<file path="config.mk">
export PLATFORM = asap7
export DESIGN_NAME = powlib_sfifo
export DESIGN_NICKNAME = d
export VERILOG_FILES = /design/src/rtl/powlib_sfifo.sv
export SDC_FILE = /design/constraint.sdc
export NUM_CORES = 1
export LEC_CHECK = 0
export BUFFER_PORTS_ARGS = -buffer_cell BUFx2_ASAP7_75t_R
export CAP_MARGIN = 10
export CORE_ASPECT_RATIO = 1.1
export CORE_UTILIZATION = 25
export CORNER = BC
export DETAILED_ROUTE_END_ITERATION = 10
export PLACE_DENSITY = 0.38
export SLEW_MARGIN = 40
export SYNTH_ARGS = -nofsm -noshare
export SYNTH_HDL_FRONTEND = slang
export SYNTH_SLANG_ARGS = --single-unit
</file>
<file path="constraint.sdc">
# times in ps, capacitances in fF
create_clock -name clk -period 245 [get_ports clk]
set_input_delay 24.5 -clock clk [delete_from_list [all_inputs] [get_ports clk]]
set_output_delay 24.5 -clock clk [all_outputs]
set_load 5 [all_outputs]
</file>
<file path="src/rtl/powlib_sfifo.sv">
// powlib_sfifo: single-clock FIFO on a dual-port memory with valid/ready
// handshakes, occupancy count and programmable almost-full/almost-empty flags.
// Depth D need not be a power of two; pointers wrap explicitly at D-1.
// Optional feature: define POWLIB_SFIFO_ERR_EN to enable the sticky overflow
// flag on err (tied low otherwise).
module powlib_sfifo #(
  parameter int W      = 32,
  parameter int D      = 8,
  parameter int WIDX   = $clog2(D),
  parameter int AFULL  = D - 1,
  parameter int AEMPTY = 1
) (
  input  logic          clk,
  input  logic          rst,
  input  logic          clr,
  input  logic [W-1:0]  wrdata,
  input  logic          wrvld,
  output logic          wrrdy,
  output logic [W-1:0]  rddata,
  output logic          rdvld,
  input  logic          rdrdy,
  output logic [WIDX:0] cnt,
  output logic          afull,
  output logic          aempty,
  output logic          err
);

  localparam logic [WIDX:0]   CNT_FULL   = (WIDX + 1)'(D);
  localparam logic [WIDX:0]   CNT_AFULL  = (WIDX + 1)'(AFULL);
  localparam logic [WIDX:0]   CNT_AEMPTY = (WIDX + 1)'(AEMPTY);
  localparam logic [WIDX-1:0] PTR_LAST   = WIDX'(D - 1);

  logic [W-1:0]    mem [D];
  logic [WIDX-1:0] wrptr;
  logic [WIDX-1:0] rdptr;
  logic            push;
  logic            pop;

  // Handshake and flag decode from registered count only
  always_comb begin
    wrrdy  = rst && (cnt != CNT_FULL);
    rdvld  = rst && (cnt != '0);
    push   = wrvld && wrrdy;
    pop    = rdvld && rdrdy;
    afull  = (cnt >= CNT_AFULL);
    aempty = (cnt <= CNT_AEMPTY);
    rddata = mem[rdptr];
  end

  // Storage write; contents deliberately not reset, flushed writes dropped
  always_ff @(posedge clk) begin
    if (push && !clr) begin
      mem[wrptr] <= wrdata;
    end
  end

  // Pointer and occupancy state; clr overrides any transfer in the same cycle
  always_ff @(posedge clk or negedge rst) begin
    if (!rst) begin
      wrptr <= '0;
      rdptr <= '0;
      cnt   <= '0;
    end else if (clr) begin
      wrptr <= '0;
      rdptr <= '0;
      cnt   <= '0;
    end else begin
      if (push) begin
        wrptr <= (wrptr == PTR_LAST) ? '0 : wrptr + 1'b1;
      end
      if (pop) begin
        rdptr <= (rdptr == PTR_LAST) ? '0 : rdptr + 1'b1;
      end
      case ({push, pop})
        2'b10:   cnt <= cnt + 1'b1;
        2'b01:   cnt <= cnt - 1'b1;
        default: cnt <= cnt;
      endcase
    end
  end

`ifdef POWLIB_SFIFO_ERR_EN
  // Sticky overflow: write attempted while full
  always_ff @(posedge clk or negedge rst) begin
    if (!rst) begin
      err <= 1'b0;
    end else if (clr) begin
      err <= 1'b0;
    end else if (wrvld && !wrrdy) begin
      err <= 1'b1;
    end
  end
`else
  assign err = 1'b0;
`endif

endmodule

</file>
==> out/metrics.yaml, run 1 <==
ys_types: 27
power_density_nw_per_um2: 19700
h-tree-depth: 1
chipHeight_um: 30.7
worstReg2RegEnd: "mem[2][7]$_DFFE_PP_"
die_x_um: 28.1
p_leak_nw: 149
path_class: "flop to primary output"
setup_viol: 32
routedWlPerCell_um: 2.84
critPathRequiredTime_ps: 221
m4_wirelength_um: 278
clock-sinks: 266
rrSetupSlack_ps: 10
grt_max_degree: 58
peakVddDrop_mv: 6.18
relSlewSlack_pct: 56.9
ys.flop_type: "DFFHQNx1"
drt-m2-wl_um: 2460
total_power_mw: 4.20
cp-start-kind: "flop"
pre_cts_slack_ps: 23.8
fillers: 3604
tightest_slew_ps: 138
endpoint: "rddata[25]"
placement_rows: 106
core_sq_um: 746
path_max_fanout: 31
arrival_ps: 255
num_vias: 14100
syn_to_final_growth_pct: 13.9
crit_path_end_kind: "primary output"
fin_crit_sh_pct: 114
wl_m3_um: 2720
syn-cell-area_sq_um: 187
outcome: "finished, violations left"
finalWorstSetupSlack_ps: -34.6
hold_viol: 0
insertion_delay_ps: 66
fmax_mhz: 3580
period_needed_ps: 280
drt_iter0_markers: 277
cts_tree: "built"
yosysWarnings: 1
avgSynthCellArea_sq_um: 0.122
rsz0062_at_grt: "yes"
path_clk_slew_ps: 16
drc: 0
layout_common_cells: "277 x AO21x1, 256 x DFFHQNx1, 201 x INVx1, 196 x AND3x1, 152 x BUFx2"
slew_violations: 0
diodes: 0
dp_hpwl_um: 3220
ys_seq_area_share_pct: 41.8
r2r_cells: 6
viasPerCell: 7.21
critPathLaunch: "rdptr[1]$_DFFE_PN0P_"
die-area_sq_um: 864
nets: 1717
ios: 78
grt_usage_pct: 7.41
finalWeightedCongestion: 0.530
cts_root_buf: "BUFx8"
clock_path_buffers: 3
violations: "setup timing"
min_path_type: "input pin to flop"
drv_cap: 0
initial_core_util_pct: 25.1
grt_pass1_wl_um: 7850
r2r_start: "cnt[1]$_DFFE_PN0P_"
ys_async_sr_fraction_pct: 3.76
drt_first_pass_iters: 4
ant_nets: 0
overflow: 0
drive_gt1_share_pct: 28.6
finClkSkew_ps: 6.40
ys_seq_elements: 266
cts_made_buffers: 17
port_buffers: 76
syn-instance-count: 1534
drt_wl_total_um: 5550
grt_pass1_vias: 12600
final_common_cell: "AO21x1"
[cell families (layout without fill, tap and decap cells)]
family | Yosys count | in the layout | synth area share, %
buffers and inverters | 335 | 480 | 11.1
other | 2 | 11 | 0.0467
AO/OA/AOI/OAI | 531 | 531 | 28.1
AND/OR/NAND/NOR | 397 | 397 | 18.7
XOR/XNOR | 3 | 3 | 0.257
flip-flops | 266 | 266 | 41.8
[stage by stage]
stage          instance area [sq um]  instances  TNS (ps)  hold WS [ps]  util [%]
4_1_cts                          212       1947     -1156         0.106      28.4
3_3_place_gp                     197       1824         0          41.7      26.4
3_5_place_dp                     197       1824         0          41.7      26.4
2_1_floorplan                    188       1543         0          7.60         -
6_report                         213       1954     -1017          3.24      28.6
5_1_grt                          213       1954     -1352          1.45      28.6
[power breakdown]
group / internal, mW / switching, mW / total (mW)
Combinational: 0.484 / 0.438 / 0.922
Clock: 0.670 / 0.619 / 1.29
Sequential: 1.89 / 0.0996 / 1.99
Total: 3.05 / 1.16 / 4.20
[flip-flops by register name, indices dropped and copies added (netlist names)]
name,count
wrptr,3
cnt,4
mem,256
rdptr,3
[cells in the mapped netlist (21+ instances only)]
master	count	area share, %
OR3x1	36	1.7
AOI21x1	64	4.0
OA21x2	37	2.0
NAND2x1	106	4.9
NOR2x1	39	1.8
INVx1	202	4.7
BUFx3	21	0.98
AO21x2	45	2.4
OA211x2	103	6.4
DFFHQNx1	256	40
BUFx2	96	3.7
AND3x1	196	9.1
AO21x1	277	13
[cell type report]
| cell class | count | area, sq um | area share [%] |
|---|---|---|---|
| clock buffer | 25 | 5.98 | 2.80 |
| clock inverter | 2 | 0.423 | 0.198 |
| inverter | 202 | 8.89 | 4.17 |
| multi-input combinational | 931 | 88.2 | 41.3 |
| sequential | 266 | 78.4 | 36.7 |
| tap | 266 | 7.76 | 3.63 |
| tie | 11 | 0.481 | 0.225 |
| timing repair buffer | 251 | 23.4 | 10.9 |
[critical path, cell delays in order, from the launching register on]
cell and delay [ps]:
DFFASRHQNx1 49, BUFx3 22, BUFx10 24, OA211x2 34, OR3x1 21, OA21x2 13
BUFx2 19
[metal layers]
layer	GRT usage (%)	vias to the layer above	share of wire, %
M3	15.4	553	49
M4	1.14	77	5.0
M6	0	0	0
M2	18.1	8022	44
M5	1.12	0	1.8
M7	0	-	0
M1	-	5428	-
[worst min path at each step]
stage / cells after the start / slack (ps) / to / start
after floorplan: 0 / 8 / cnt[0]$_DFFE_PN0P_ / rst
after global placement: 2 / 42 / cnt[0]$_DFFE_PN0P_ / rst
after detailed placement: 2 / 42 / cnt[0]$_DFFE_PN0P_ / rst
after CTS: 4 / 0.1 / mem[6][10]$_DFFE_PP_ / wrdata[10]
after global routing: 4 / 1 / mem[2][4]$_DFFE_PP_ / wrdata[4]
final: 4 / 3 / mem[2][1]$_DFFE_PP_ / wrdata[1]
[repair_timing]
item	in CTS	in global routing
setup buffers	4	3
hold endpoints to repair	269	0
hold buffers	92	0
gates resized for setup	43	47
endpoints found under the setup margin	32	32
cloned	0	4
pin swaps	7	18
No activity file was read; power rests on OpenSTA's default activity.
==> inputs of run 2 (changes only) <==
==> constraint.sdc (replaced) <==
# times in ps, capacitances in fF
create_clock -name clk -period 280 [get_ports clk]
set_input_delay 28 -clock clk [delete_from_list [all_inputs] [get_ports clk]]
set_output_delay 28 -clock clk [all_outputs]
set_load 5 [all_outputs]
==> out/metrics.yaml, run 2 (same netlist as run 1, synthesis figures left out) <==
drc: 0
m3_usage_pct: 15.8
clock-sinks: 266
grt_util_m2_pct: 19.2
fin_crit_sh_pct: 102
period_needed_ps: 287
critPathRequiredTime_ps: 252
busiest_layer: "M2"
reg_top3: "mem (256), cnt (4)"
rsz0062_at_grt: "yes"
total_power_mw: 3.78
outcome: "finished, violations left"
final_common_cell: "AO21x1"
grt_max_degree: 52
clock_path_buffers: 3
pre_cts_slack_ps: 45.4
p_comb_share_pct: 22.2
syn_to_final_growth_pct: 15.4
core_sq_um: 746
cpPeakStageDelay_ps: 43
seqPwrFrac_pct: 46.1
slew_violations: 0
drt_wl_total_um: 5750
routedWlPerCell_um: 2.95
die-area_sq_um: 864
path_clk_slew_ps: 15
use_m4_pct: 1.20
cts_made_buffers: 17
grt_usage_pct: 7.72
cp_cell_sequence: "BUFx3, BUFx6f, BUFx12f, NAND2x1, OA211x2, OR3x1, OA21x2, BUFx2"
tightest_slew_ps: 105
hold_viol: 0
ant_nets: 0
arrival_ps: 259
layout_common_cells: "277 x AO21x1, 256 x DFFHQNx1, 201 x INVx1, 196 x AND3x1, 138 x BUFx2"
grt_pass1_wl_um: 8130
fmax_mhz: 3490
drt_first_pass_iters: 4
internal_power_mw: 2.74
port_buffers: 76
switching_share_pct: 27.4
power_frac_clock_pct: 31.7
violations: "setup timing"
initial_core_util_pct: 25.1
diodes: 0
insertion_delay_ps: 65
cp-start-kind: "flop"
nets: 1714
path_class: "flop to primary output"
finalWeightedCongestion: 0.531
finalNonFillerCells: 1951
cts_root_buf: "BUFx8"
ios: 78
chipHeight_um: 30.7
drt_iter0_markers: 283
grt_pass1_vias: 12600
drv_cap: 0
p_leak_nw: 156
relSlewSlack_pct: 67.2
cp_slowest_cell: "DFFASRHQNx1"
num_vias: 14400
crit_path_end_kind: "primary output"
placement_rows: 106
overflow: 0
h-tree-depth: 1
peakVddDrop_mv: 5.23
largest_reg_flops: 256
viasPerCell: 7.37
finalWorstSetupSlack_ps: -6.51
drive_gt1_share_pct: 28.5
finClkSkew_ps: 5.17
switching_power_mw: 1.03
dp_cells: 1809
path_max_fanout: 7
setup_viol: 23
die_x_um: 28.1
whs_ps: 2.77
cts_tree: "built"
dp_hpwl_um: 3070
power_density_nw_per_um2: 17500
regMostFlops: "mem"
min_path_type: "input pin to flop"
## run 2: power by group through the flow
| stage | clock network (mW) | logic (mW) | registers [mW] |
|---|---|---|---|
| 2_1_floorplan | 0 | 0.603 | 1.78 |
| 3_3_place_gp | 0 | 0.729 | 1.79 |
| 6_report | 1.20 | 0.840 | 1.74 |
| 3_5_place_dp | 0 | 0.729 | 1.79 |
| 4_1_cts | 1.22 | 0.825 | 1.74 |
| 5_1_grt | 1.26 | 0.881 | 1.75 |
## run 2: final timing paths
check | start | endpoint | slack, ps | cells past startpoint
worst max-delay path | rdptr[0]$_DFFE_PN0P_ | rddata[3] | -7 | 8
worst min register to register | mem[3][25]$_DFFE_PP_ | mem[3][25]$_DFFE_PP_ | 45 | 2
worst max register to register | cnt[0]$_DFFE_PN0P_ | mem[4][8]$_DFFE_PP_ | 47 | 5
max in group asynchronous | rst | wrptr[1]$_DFFE_PN0P_ | 250 | 5
min in group asynchronous | rst | cnt[0]$_DFFE_PN0P_ | 15 | 5
worst min-delay path | wrdata[9] | mem[5][9]$_DFFE_PP_ | 3 | 4
## run 2: worst max-delay path, delay by kind of cell, from the launching register on
| kind | cells | cell delay [ps] |
|---|---|---|
| simple gates | 2 | 27 |
| compound gates | 2 | 39 |
| flops | 1 | 43 |
| buf+inv | 4 | 79 |
## run 2: per-layer routing
| metal | wire length (um) | part of all wire, % |
|---|---|---|
| M2 | 2560 | 45 |
| M7 | 0 | 0 |
| M6 | 0 | 0 |
| M4 | 320 | 5.6 |
| M3 | 2770 | 48 |
| M5 | 96 | 1.7 |
## run 2: final cells by class
cell class	count	area (sq um)
Clock inverter	2	0.467
Sequential cell	266	78.4
Tap cell	266	7.76
Inverter	202	8.85
Timing Repair Buffer	248	25.7
Clock buffer	25	6.42
Multi-Input combinational cell	931	88.2
Tie cell	11	0.481
Fill cell	3533	530
## run 2: what timing repair did
| item | 4_1_cts | 5_1_grt |
|---|---|---|
| hold endpoints to repair | 269 | 1 |
| cloned | 19 | 6 |
| pin swaps | 4 | 8 |
| hold buffers | 83 | 1 |
| setup endpoints to repair | 32 | 32 |
| gates resized for setup | 112 | 32 |
| setup buffers | 5 | 2 |
## run 2: stage by stage
stage          util [%]  area, sq um  TNS (ps)
4_1_cts            28.8          215      -275
3_5_place_dp       26.2          195         0
2_1_floorplan         -          188         0
5_1_grt            29.0          216      -496
6_report           29.0          216     -87.1
3_3_place_gp       26.2          195         0
==> inputs of run 3 (changes only) <==
==> constraint.sdc (replaced) <==
# times in ps, capacitances in fF
create_clock -name clk -period 280 [get_ports clk]
set_input_delay 28 -clock clk [delete_from_list [all_inputs] [get_ports clk]]
set_output_delay 28 -clock clk [all_outputs]
set_load 1 [all_outputs]
==> out/metrics.yaml, run 3 (same netlist as run 1, synthesis figures left out) <==
drive_gt1_share_pct: 28.4
grt_usage_pct: 7.42
cp_cell_sequence: "BUFx6f, BUFx12f, BUFx16f, NAND2x1, OA211x2, OR3x1, OA21x2, BUFx3"
reg_top3: "mem (256), cnt (4)"
violations: "setup timing"
core_sq_um: 746
drt_wl_total_um: 5700
fin_crit_sh_pct: 101
path_class: "flop to primary output"
overflow: 0
clock_path_buffers: 3
largest_reg_flops: 256
outcome: "finished, violations left"
final_common_cell: "AO21x1"
layout_common_cells: "277 x AO21x1, 256 x DFFHQNx1, 201 x INVx1, 196 x AND3x1, 148 x BUFx2"
p_leak_nw: 154
finalWorstSetupSlack_ps: -2.94
cts_tree: "built"
crit_path_end_kind: "primary output"
arrival_ps: 255
crit_buf_inv: 4
total_power_mw: 3.73
viasPerCell: 7.28
cpPeakStageDelay_ps: 42
diodes: 0
drc: 0
die-area_sq_um: 864
cp-start-kind: "flop"
fillers: 3535
setup_viol: 21
ios: 78
die_x_um: 28.1
insertion_delay_ps: 68
min_path_type: "input pin to flop"
regMostFlops: "mem"
cts_root_buf: "BUFx8"
drt_iter0_markers: 251
period_needed_ps: 283
hold_viol: 0
ant_nets: 0
drt_first_pass_iters: 4
relSlewSlack_pct: 63.1
grt_pass1_wl_um: 7840
routedWlPerCell_um: 2.94
placement_rows: 106
num_vias: 14200
chipHeight_um: 30.7
cp_slowest_cell: "DFFASRHQNx1"
power_density_nw_per_um2: 17400
finClkSkew_ps: 7.26
syn_to_final_growth_pct: 14.5
drv_cap: 0
critPathRequiredTime_ps: 252
tightest_slew_ps: 118
path_max_fanout: 8
grt_max_degree: 67
whs_ps: 3.55
fin_setup_tns_ps: -29.8
fmax_mhz: 3530
rsz0062_at_grt: "yes"
path_clk_slew_ps: 14
finalWeightedCongestion: 0.524
initial_core_util_pct: 25.1
peakVddDrop_mv: 4.92
slew_violations: 0
clock-sinks: 266
nets: 1705
h-tree-depth: 1
grt_pass1_vias: 12600
cts_made_buffers: 17
port_buffers: 76
dp_hpwl_um: 3030
crit_family: "buffers and inverters"
-- run 3: cell count changes in the layout (fill, tap and decap cells not counted), moves of 2 or more --
cell,before,now
BUFx6f,38,21
BUFx2,138,148
BUFx12f,18,13
NAND2x1,105,101
NAND2x2,1,5
BUFx4,3,0
BUFx3,46,48
-- run 3: stage by stage --
step                worst slack (ps)  instances  utilization (%)  area, sq um
finish                         -2.94       1943             28.8          215
global route                   -12.8       1943             28.8          215
CTS                            -4.55       1927             28.3          211
detailed placement              44.2       1805             26.2          195
global placement                47.7       1805             26.2          195
floorplan                       79.0       1543                -          188
-- run 3: worst register-to-register path: stages (launching register included) --
cell and delay, ps:
DFFASRHQNx1 65, NAND3x2 33, OA211x2 41, BUFx24 29, AND3x1 61, AO21x2 12
-- run 3: routing by layer --
metal / GRT usage (%) / vias up / routed length, um
M7: 0 / - / 0
M6: 0 / 0 / 0
M5: 0.951 / 0 / 76
M4: 1.18 / 68 / 309
M3: 15.1 / 581 / 2720
M2: 18.7 / 8098 / 2590
M1: - / 5405 / -
-- run 3: worst paths after layout --
check	startpoint	endpoint	slack, ps	cells after the start
min in group asynchronous	rst	cnt[1]$_DFFE_PN0P_	12	5
hold reg to reg	mem[7][5]$_DFFE_PP_	mem[7][5]$_DFFE_PP_	45	2
setup reg to reg	cnt[1]$_DFFE_PN0P_	mem[4][12]$_DFFE_PP_	29	5
setup / recovery	rdptr[0]$_DFFE_PN0P_	rddata[6]	-3	8
max in group asynchronous	rst	cnt[3]$_DFFE_PN0P_	250	5
hold / removal	wrdata[20]	mem[3][20]$_DFFE_PP_	4	4
-- run 3: power by group --
group	switching [mW]	leakage (nW)	internal [mW]	total, mW
Sequential	0.0895	40.6	1.65	1.74
Combinational	0.315	106	0.413	0.728
Clock	0.567	7.04	0.693	1.26
Total	0.971	154	2.76	3.73
-- run 3: what timing repair did --
| item | 4_1_cts | 5_1_grt |
|---|---|---|
| gates resized for setup | 45 | 48 |
| setup buffers | 2 | 2 |
| hold endpoints to repair | 269 | 3 |
| gates cloned | 4 | 13 |
| endpoints found under the setup margin | 32 | 32 |
| hold buffers | 88 | 1 |
| pin swaps | 1 | 22 |
-- run 3: area by class of cell --
class                   instances  area (sq um)  share of cell area, %
multi-input cells             931          88.4                   41.2
flip-flops and latches        266          78.4                   36.5
repair buffers                239          23.4                   10.9
inverters                     202          8.85                   4.12
well taps                     266          7.76                   3.61
clock buffers                  26          6.85                   3.19
clock inverters                 2         0.496                  0.231
tie cells                      11         0.481                  0.224
